File: config.mk
export PLATFORM = ihp-sg13g2
export DESIGN_NAME = trap_sequencer
export DESIGN_NICKNAME = d
export VERILOG_FILES = /design/src/rtl/trap_sequencer.sv
export SDC_FILE = /design/constraint.sdc
export NUM_CORES = 1
export LEC_CHECK = 0
export ABC_AREA = 1
export BUFFER_PORTS_ARGS = -buffer_cell sg13g2_buf_4
export CELL_PAD_IN_SITES_DETAIL_PLACEMENT = 0
export CELL_PAD_IN_SITES_GLOBAL_PLACEMENT = 1
export CORE_MARGIN = 20
export CORE_UTILIZATION = 40
export DETAILED_ROUTE_END_ITERATION = 7
export GPL_TIMING_DRIVEN = 1
export PLACE_DENSITY = 0.95
export SYNTH_ARGS = -nofsm -noshare
export SYNTH_HDL_FRONTEND = slang
export SYNTH_SLANG_ARGS = --single-unit
File: constraint.sdc
create_clock -name clk -period 6.2 [get_ports clk]
set_input_delay 0.31 -clock clk [delete_from_list [all_inputs] [get_ports clk]]
set_output_delay 0.31 -clock clk [all_outputs]
set_load 0.05 [all_outputs]
File: src/rtl/trap_sequencer.sv
// trap_sequencer: sequences one trap-entry (interrupt or exception) or MRET
// event at a time through drain, CSR commit and fetch redirect phases.
// Outputs are decoded from the state register and the latched event only.
// The redirect target additionally reads mtvec/mepc while in REDIRECT.

module trap_sequencer #(
  parameter int unsigned MAX_DRAIN_CYCLES = 16,
  parameter bit          VECTORED_ENABLE  = 1'b1
) (
  input  logic        clk,
  input  logic        rst,
  input  logic        exception_request,
  input  logic [31:0] exception_cause,
  input  logic [31:0] exception_program_counter,
  input  logic        interrupt_pending,
  input  logic [31:0] interrupt_program_counter,
  input  logic        machine_return_request,
  input  logic        pipeline_empty,
  input  logic [31:0] mtvec,
  input  logic [31:0] mepc,
  output logic        busy,
  output logic        fetch_stall,
  output logic        pipeline_flush,
  output logic        csr_exception_enable,
  output logic [31:0] csr_exception_cause,
  output logic [31:0] csr_exception_program_counter,
  output logic        csr_machine_return_enable,
  output logic        redirect_valid,
  output logic [31:0] redirect_pc,
  output logic        drain_timeout
);

  typedef enum logic [1:0] {
    ST_IDLE     = 2'b00,
    ST_DRAIN    = 2'b01,
    ST_COMMIT   = 2'b10,
    ST_REDIRECT = 2'b11
  } state_t;

  typedef enum logic [1:0] {
    EV_NONE = 2'b00,
    EV_INT  = 2'b01,
    EV_EXC  = 2'b10,
    EV_MRET = 2'b11
  } kind_t;

  // Counter is wide enough to hold MAX_DRAIN_CYCLES-1, the index of the last
  // permitted drain cycle; it saturates there instead of wrapping.
  localparam int unsigned     CNT_W      = $clog2(MAX_DRAIN_CYCLES + 1);
  localparam logic [CNT_W-1:0] DRAIN_LAST = CNT_W'(MAX_DRAIN_CYCLES - 1);
  localparam logic [31:0]     INT_CAUSE  = 32'h8000_0007;

  // Trap target: aligned base, plus a cause-indexed offset only for
  // interrupts in vectored mode. The add wraps modulo 2^32.
  function automatic logic [31:0] trap_target(
    input logic [31:0] tvec,
    input logic [29:0] cause_low,
    input logic        is_interrupt
  );
    logic [31:0] base;
    base = {tvec[31:2], 2'b00};
    if (VECTORED_ENABLE && is_interrupt && (tvec[1:0] == 2'b01)) begin
      trap_target = base + {cause_low, 2'b00};
    end else begin
      trap_target = base;
    end
  endfunction

  state_t            state_r;
  state_t            state_s;
  kind_t             kind_r;
  kind_t             kind_s;
  logic [31:0]       cause_r;
  logic [31:0]       cause_s;
  logic [31:0]       pc_r;
  logic [31:0]       pc_s;
  logic [CNT_W-1:0]  cnt_r;
  logic              timeout_r;
  logic              timeout_hit_s;
  logic              unused_ok_s;

  // mepc low bits are dropped by the alignment of the return target.
  assign unused_ok_s = ^mepc[1:0];

  // Next-state selection and event capture priority (interrupt > exception > mret).
  always_comb begin
    state_s       = state_r;
    kind_s        = kind_r;
    cause_s       = cause_r;
    pc_s          = pc_r;
    timeout_hit_s = 1'b0;
    case (state_r)
      ST_IDLE: begin
        if (interrupt_pending) begin
          kind_s  = EV_INT;
          cause_s = INT_CAUSE;
          pc_s    = interrupt_program_counter;
          state_s = ST_DRAIN;
        end else if (exception_request) begin
          kind_s  = EV_EXC;
          cause_s = exception_cause;
          pc_s    = exception_program_counter;
          state_s = ST_DRAIN;
        end else if (machine_return_request) begin
          kind_s  = EV_MRET;
          state_s = ST_DRAIN;
        end else begin
          state_s = ST_IDLE;
        end
      end
      ST_DRAIN: begin
        if (pipeline_empty) begin
          state_s = ST_COMMIT;
        end else if (cnt_r == DRAIN_LAST) begin
          state_s       = ST_COMMIT;
          timeout_hit_s = 1'b1;
        end else begin
          state_s = ST_DRAIN;
        end
      end
      ST_COMMIT: begin
        state_s = ST_REDIRECT;
      end
      ST_REDIRECT: begin
        state_s = ST_IDLE;
      end
      default: begin
        state_s = ST_IDLE;
      end
    endcase
  end

  // State register and latched event; reset abandons any event in flight.
  always_ff @(posedge clk) begin
    if (rst) begin
      state_r <= ST_IDLE;
      kind_r  <= EV_NONE;
      cause_r <= 32'd0;
      pc_r    <= 32'd0;
    end else begin
      state_r <= state_s;
      kind_r  <= kind_s;
      cause_r <= cause_s;
      pc_r    <= pc_s;
    end
  end

  // Drain cycle counter: zero outside DRAIN so every drain starts from 0.
  always_ff @(posedge clk) begin
    if (rst) begin
      cnt_r <= {CNT_W{1'b0}};
    end else if (state_r != ST_DRAIN) begin
      cnt_r <= {CNT_W{1'b0}};
    end else if (cnt_r != DRAIN_LAST) begin
      cnt_r <= cnt_r + {{(CNT_W-1){1'b0}}, 1'b1};
    end else begin
      cnt_r <= cnt_r;
    end
  end

  // Sticky drain timeout flag, cleared only by reset.
  always_ff @(posedge clk) begin
    if (rst) begin
      timeout_r <= 1'b0;
    end else if (timeout_hit_s) begin
      timeout_r <= 1'b1;
    end else begin
      timeout_r <= timeout_r;
    end
  end

  // Output decode from the state register and the latched event.
  always_comb begin
    busy                          = 1'b0;
    fetch_stall                   = 1'b0;
    pipeline_flush                = 1'b0;
    csr_exception_enable          = 1'b0;
    csr_exception_cause           = 32'd0;
    csr_exception_program_counter = 32'd0;
    csr_machine_return_enable     = 1'b0;
    redirect_valid                = 1'b0;
    redirect_pc                   = 32'd0;
    case (state_r)
      ST_IDLE: begin
        busy = 1'b0;
      end
      ST_DRAIN: begin
        busy           = 1'b1;
        fetch_stall    = 1'b1;
        pipeline_flush = (cnt_r == {CNT_W{1'b0}});
      end
      ST_COMMIT: begin
        busy        = 1'b1;
        fetch_stall = 1'b1;
        if (kind_r == EV_MRET) begin
          csr_machine_return_enable = 1'b1;
        end else if (kind_r != EV_NONE) begin
          csr_exception_enable          = 1'b1;
          csr_exception_cause           = cause_r;
          csr_exception_program_counter = pc_r;
        end else begin
          csr_exception_enable = 1'b0;
        end
      end
      ST_REDIRECT: begin
        busy           = 1'b1;
        fetch_stall    = 1'b1;
        redirect_valid = 1'b1;
        if (kind_r == EV_MRET) begin
          redirect_pc = {mepc[31:2], 2'b00};
        end else begin
          redirect_pc = trap_target(mtvec, cause_r[29:0], kind_r == EV_INT);
        end
      end
      default: begin
        busy = 1'b0;
      end
    endcase
  end

  assign drain_timeout = timeout_r;

endmodule

Yosys cells after proc, flatten, opt, wreduce, memory -nomap -nowiden
Index checks and enable logic that the tools add are counted.
Widths: inputs -> output; s select.
- add/sub/neg operators: 2
- equality and inequality tests: 9
- muxes and demuxes: 34
- reductions and logical operators: 10
- operators by type and width (kind ; number):
    $mux 32 ; 13
    $add 32x32->32 ; 1
    $mux 1 ; 14
    $mux 2 ; 5
    $pmux 2 s4 ; 1
    $eq 2x1->1 const B ; 3
    $eq 2x2->1 const B ; 3
    $add 5x1->5 const B ; 1
    $eq 5x4->1 const B ; 1
    $logic_not 5->1 ; 1
    $ne 5x4->1 const B ; 1
    $reduce_and 2->1 ; 2
    $reduce_bool 2->1 ; 2
    $reduce_bool 3->1 ; 1
    $reduce_or 3->1 ; 1
    $logic_not 2->1 ; 1
    $ne 2x1->1 const B ; 1
    $pmux 1 s2 ; 1
    $reduce_or 2->1 ; 1
    $logic_and 1x1->1 ; 1
- flip-flop bits (word level): 74
- word-level logic and storage cells: 61

Depth between registers and ports, before layout
Gate-level depths: netlist of run 1.
- depth in word-level cells: 5
- depth in mapped cells: 34
- depth with buffers taken out: 34

Worst setup path before layout of run 1
OpenSTA, ideal clock, no wires.
- kind: input -> output
- start: input mtvec[2]
- end: output redirect_pc[28]
- data arrival time: 2.322 ns
- data required time: 5.890 ns
- path slack: 3.568 ns
- stages on the path: 29
- buffers on the path: 0
- cell sequence: nand2_2 -> o21ai_1 -> nand2_2 -> nand2b_2 -> nand3_1 -> nand2b_2 -> nand3_1 -> nand2b_2 -> nand3_1 -> nand2_2 -> nand2b_2 -> nand2_2 -> nand3_1 -> nand2_2 -> nand3_1 -> nand2_2 -> nand3_1 -> nand2_2 -> nand2_2 -> nand2_2 -> nand2_2 -> nand2_2 -> nand2_2 -> nand2_2 -> nand2_2 -> nand2_2 -> xnor2_1 -> nand2_1 -> a21oi_1
- cells in the longest elaborated chain, start to end: 4
- RTL lines (element ; line ; source):
    from (decl) ; 19 ; input logic [31:0] mtvec,
    $add 32x32->32 ; 63 ; trap_target = base + {cause_low, 2'b00};
    $mux 32 ; 62 ; if (VECTORED_ENABLE && is_interrupt && (tvec[1:0] == 2'b01)) begin
    $mux 32 ; 209 ; if (kind_r == EV_MRET) begin
    $mux 32 ; 183 ; case (state_r)
    to (decl) ; 29 ; output logic [31:0] redirect_pc,
Every way passes these cells.

Worst setup path in the final report of run 1
- start: register cause_r[0]
- end: output redirect_pc[30]
- cells in the longest elaborated chain, start to end: 4
- RTL lines (element ; line ; source):
    from (decl) ; 73 ; logic [31:0] cause_r;
    from (signal assigned) ; 143 ; cause_r <= cause_s;
    $add 32x32->32 ; 63 ;
    $mux 32 ; 62 ;
    $mux 32 ; 209 ;
    $mux 32 ; 183 ;
Every way passes these cells.

==> flow_summary.toml, run 1 <==
[drt]
drt-total-wl_um = 30400
drtAntennaViolNets = 0
first_iter_violations = 272
via_per_inst = 5.09
drt_pass1_iterations = 4
vias = 6483
wl_per_cell_um = 23.9
drc = 0

[pwr]
p_seq_frac = 0.449
clockPowerShare = 0.332
cellPowerDensity_nw_per_um2 = 105
p_leak_uw = 0.739
p_int_uw = 1270
ir_worst_vdd_v = 0.00230
pwr-share-comb = 0.219
swShare = 0.233
p_sw_uw = 387
total_power_uw = 1660

[synth]
synth_comb_area_leader = "simple AND/OR/NAND/NOR gates"
syn-cell-area_um2 = 10700
ys_ff_latch = 74
syn_area_per_cell_um2 = 11.9
synth_compound_area_frac = 0.234
ys_warn_count = 1
synth_top_area_cell = "dfrbpq_1"
synthMuxAreaShare = 0
netlist_instances = 895
ys_seq_area_frac = 0.340
synth_top_area_frac = 0.340
synth_xor_area_frac = 0.00952
synth-simple-area-share = 0.324
ys_top_cells_by_area = "dfrbpq_1, a21oi_1, o21ai_1, nor2b_1, nor2_1"
synth.distinct_cells = 30
synth_ff_type = "dfrbpq_1"

[clock_network]
htree_num_levels = 4
root_buffer = "buf_8"
cts_buffers = 17
clock_sinks = 74
ctsHoldBuffers = 0
cts-resized-gates = 0
post-cts-setup-buffer-count = 0
cts_tree = "done"
clock_latency_ns = 0.29
clk_pin_slew_ns = 0.03
clockBufferDepth = 2

[sta]
setup_tns_ns = 0
clock_skew_ns = 0.00347
fanout_violations = 1
finalCritPeriodShare = 0.496
worst_slack_ns = 3.13
slew_violations = 0
rsz0062_at_grt = "no"
slew_headroom = 0.905
max_freq_ghz = 0.325
fin_crit_ns = 3.07
max_slew.worst_pin.slew_ns = 0.239
hold_violations = 0
setup_violations = 0

[grt]
overflow = 0
grt_pass1_wl_um = 46100
track_usage = 0.0975
grt_max_degree = 17
antenna_found_initial = 0
grt_pass1_vias = 6794

[worst_setup_path]
crit_family = "simple AND/OR/NAND/NOR gates"
start_kind = "flip-flop"
crit_type = "reg -> out"
crit_top_cell = "nand2_2"
crit_arrival_ns = 2.76
slowest_delay_ns = 0.23
cp_num_buf_inv = 1
critPathSlowestCell = "dfrbpq_1"
crit_fanout = 4
endpoint_kind = "output pin"
critPathRequiredTime_ns = 5.89

[die]
core_area_um2 = 25900
num_rows = 42
n_tap_cell = 0
die_h_um = 203
die_area_um2 = 41400
start_util = 0.412
ios = 269
die_w_um = 203

[finish]
multi_input_area_um2 = 6060
fin_area_um2 = 15900
fin_nets = 1435
drive_above_1_share = 0.273
final_core_util = 0.613
areaGrowthSynthToFinish_pct = 48.6
seqCellArea_um2 = 3630
n_fill_cell = 1491
most-common-layout-cells = "buf_4, a21oi_1, nor2_1, o21ai_1, nor2b_1"
layout_commonest_cell = "buf_4"
diodes = 0

[place]
dp_slack_ns = 3.29
port_buffers = 264
placed_area_um2 = 15100
place_congestion = 0.619
dp_hpwl_um = 26300

[flow_run]
drv_cap = 0

[hold_path]
hp-class = "in -> reg"

[status]
status = "complete, but fails checks"
violations = "fanout limit"
==> layer usage <==
metal	vias to the layer above	global-route usage	wire, um
Metal5	-	0	0
Metal4	0	0.00244	681
Metal3	76	0.170	14900
Metal2	2754	0.223	14900
Metal1	3653	-	-
==> power groups by stage <==
stage	clock [uW]	combinational [uW]	sequential (uW)
2_1_floorplan	0	239	743
3_3_place_gp	0	356	750
3_5_place_dp	0	362	752
4_1_cts	562	364	747
5_1_grt	580	404	752
6_report	552	364	746
==> Yosys cell counts (all sizes together) (2+ instances only) <==
| master | instances |
|---|---|
| and2 | 2 |
| and3 | 2 |
| dfrbpq | 74 |
| nand2 | 115 |
| nand3 | 22 |
| nor3 | 32 |
| nand2b | 20 |
| xnor2 | 6 |
| inv | 85 |
| a21oi | 189 |
| nor2 | 102 |
| nor2b | 87 |
| o21ai | 85 |
| nand3b | 10 |
| buf | 58 |
==> kinds of logic (layout without fill, tap and decap cells) <==
family | Yosys count | in the layout
and+or+nand+nor | 395 | 395
AOI/OAI and AO/OA | 274 | 274
buffers and inverters | 143 | 447
DFF | 74 | 74
xor gates and xnor gates | 7 | 7
other | 2 | 76
==> area by class of cell <==
class / count / share of cell area
clock buffers: 17 / 0.0472
tie cells: 76 / 0.0348
inverters: 85 / 0.0303
repair buffers: 339 / 0.276
flip-flops and latches: 74 / 0.228
clock inverters: 6 / 0.00206
multi-input cells: 676 / 0.382
==> metrics by stage <==
stage                     cells  hold WS, ns
after floorplan             969        0.264
after global placement     1250        0.278
after detailed placement   1250        0.285
after CTS                  1273        0.196
after global routing       1273        0.199
final                      1273        0.212
==> registers in the layout (all words and copies together), names as in the netlist <==
signal,flops
cnt_r,5
drain_timeout,1
kind_r,2
cause_r,32
pc_r,32
state_r,2
==> worst paths after layout <==
path	startpoint	slack [ns]	depth (start not counted)	to
worst max-delay path	cause_r[0]	3.13	31	redirect_pc[30]
worst min-delay path	exception_cause[17]	0.21	3	cause_r[17]
worst max register to register	state_r[1]	4.56	10	pc_r[14]
worst min register to register	cnt_r[0]	0.30	1	cnt_r[0]
==> worst register-to-register path, stage delays in order, from the launching register on <==
cell and delay [ns]:
dfrbpq_1 0.19, nor2_1 0.14, nand2_1 0.09, inv_1 0.13, buf_1 0.16, buf_1 0.16
buf_1 0.15, buf_1 0.17, buf_1 0.16, o21ai_1 0.08, a21oi_1 0.08
Power figures use the tool's default switching activity.
==> run 2, diff against run 1 <==
--- a/config.mk
+++ b/config.mk
@@ -10,10 +10,10 @@
 export CELL_PAD_IN_SITES_DETAIL_PLACEMENT = 0
 export CELL_PAD_IN_SITES_GLOBAL_PLACEMENT = 1
 export CORE_MARGIN = 20
-export CORE_UTILIZATION = 40
+export CORE_UTILIZATION = 37
 export DETAILED_ROUTE_END_ITERATION = 7
 export GPL_TIMING_DRIVEN = 1
-export PLACE_DENSITY = 0.95
+export PLACE_DENSITY = 0.92
 export SYNTH_ARGS = -nofsm -noshare
 export SYNTH_HDL_FRONTEND = slang
 export SYNTH_SLANG_ARGS = --single-unit
==> constraint.sdc (replaced) <==
create_clock -name clk -period 3.2 [get_ports clk]
set_input_delay 0.16 -clock clk [delete_from_list [all_inputs] [get_ports clk]]
set_output_delay 0.16 -clock clk [all_outputs]
set_load 0.05 [all_outputs]
==> run 2 against run 1 <==
Compared with the run above:
- the flow still finishes with violations (fanout limit)
- non-clock buffer count decreased by 2
- combinational power is 93% higher
- critical endpoint unchanged
- final area about the same
- sequential share of layout area is essentially flat
- sequential power rose by 94%
- highest routed layer unchanged
- wire length rose by 1.3%
==> flow_summary.toml, run 2 (synthesis results as in run 1) <==
[status]
status = "complete, but fails checks"
violations = "fanout limit"

[worst_setup_path]
crit_top_cell = "nand2_2"
critPathRequiredTime_ns = 3.04
critPathLaunch = "cause_r[0]"
r2r_cells = 8
crit_arrival_ns = 2.70
crit_fanout = 4
ff2ff_setup_slack_ns = 1.64
start_kind = "flip-flop"
timing.rr.start = "state_r[1]"
slowest_delay_ns = 0.22
r2r_end = "pc_r[4]"
critPathSlowestCell = "dfrbpq_1"
endpoint = "redirect_pc[30]"
endpoint_kind = "output pin"
crit_type = "reg -> out"

[clock_network]
htree_num_levels = 4
cts_buffers = 17
clk_pin_slew_ns = 0.03
clock_sinks = 74
cts_tree = "done"
root_buffer = "buf_8"
clockBufferDepth = 2
clock_latency_ns = 0.30

[sta]
setup_tns_ns = 0
finalCritPeriodShare = 0.893
rsz0062_at_grt = "no"
max_slew.worst_pin.slew_ns = 0.218
fanout_violations = 1
hold_violations = 0
slew_violations = 0
slew_headroom = 0.913
fin_crit_ns = 2.86
max_freq_ghz = 0.350
setup_violations = 0
clock_skew_ns = 0.00470

[flow_run]
drv_cap = 0

[die]
num_rows = 44
die_h_um = 210
start_util = 0.379
n_tap_cell = 0
ios = 269
die_area_um2 = 44000
die_w_um = 210
core_area_um2 = 28200

[pwr]
p_leak_uw = 0.876
cellPowerDensity_nw_per_um2 = 203
total_power_uw = 3220
ir_worst_vdd_v = 0.00561

[place]
placed_area_um2 = 15100
port_buffers = 264
place_congestion = 0.627
dp_hpwl_um = 26700

[hold_path]
hp-class = "in -> reg"
whs_path_depth = 3

[finish]
layout_commonest_cell = "buf_4"
diodes = 0
areaGrowthSynthToFinish_pct = 48.6
fin_nets = 1433
fin_area_um2 = 15900
top_regs = "cause_r: 32 flops, pc_r: 32 flops, cnt_r: 5 flops"
most-common-layout-cells = "buf_4, a21oi_1, nor2_1, o21ai_1, nor2b_1"
drive_above_1_share = 0.275

[drt]
vias = 6537
wl_per_cell_um = 24.3
first_iter_violations = 232
drtAntennaViolNets = 0
drc = 0
via_per_inst = 5.14
drt-total-wl_um = 30900
drt_pass1_iterations = 4

[grt]
grt_pass1_vias = 6876
antenna_found_initial = 0
grt_pass1_wl_um = 47200
grt_max_degree = 17
overflow = 0
track_usage = 0.0945
-- run 2: cell count changes in the layout (fill, tap and decap cells not counted), sizes merged --
cell	delta
buf	-3
dlygate4sd3	+1
-- run 2: metrics by stage --
| stage | cells | hold slack [ns] | setup slack [ns] | util |
|---|---|---|---|---|
| after CTS | 1270 | 0.00530 | 0.304 | 0.563 |
| final | 1271 | 0.0590 | 0.343 | 0.563 |
| after global routing | 1271 | 0.0118 | 0.0112 | 0.563 |
| after floorplan | 969 | 0.264 | 0.825 | - |
| after global placement | 1247 | 0.277 | 0.666 | 0.535 |
| after detailed placement | 1247 | 0.288 | 0.626 | 0.535 |
-- run 2: routing by layer --
layer / track usage / share of wire / vias up / wire [um]
Metal3: 0.168 / 0.49 / 68 / 15200
Metal5: 0 / 0 / - / 0
Metal1: - / - / 3646 / -
Metal2: 0.214 / 0.49 / 2823 / 15100
Metal4: 0 / 0.019 / 0 / 583
-- run 2: what timing repair did --
item | CTS | global route
hold buffers | 0 | 1
resized for setup | 0 | 0
hold endpoints to repair | 0 | 5
setup buffers | 0 | 0
-- run 2: final cells by class --
type                            count  area, um2
Fill cell                        1685      12300
Multi-Input combinational cell    676       6060
Inverter                           85        481
Sequential cell                    74       3630
Tie cell                           76        552
Timing Repair Buffer              337       4370
Clock buffer                       17        749
Clock inverter                      6       32.7
-- run 2: how the worst min path moves through the flow --
stage	startpoint	to
floorplan	cnt_r[0]	cnt_r[0]
detailed placement	cnt_r[0]	cnt_r[0]
finish	exception_cause[10]	cause_r[10]
global route	exception_cause[21]	cause_r[21]
global placement	cnt_r[0]	cnt_r[0]
CTS	rst	drain_timeout
-- run 2: where the power goes --
part	switching (uW)	total [uW]	internal (uW)
clock	315	1070	753
sequential	51.2	1450	1400
combinational	383	701	318
total	750	3220	2470
-- run 2: worst max-delay path: cells and delay by family, from the launching register on --
kind            cells  cell delay, ns
flops               1            0.22
simple gates       28            1.84
buf+inv             1            0.14
compound gates      2            0.21
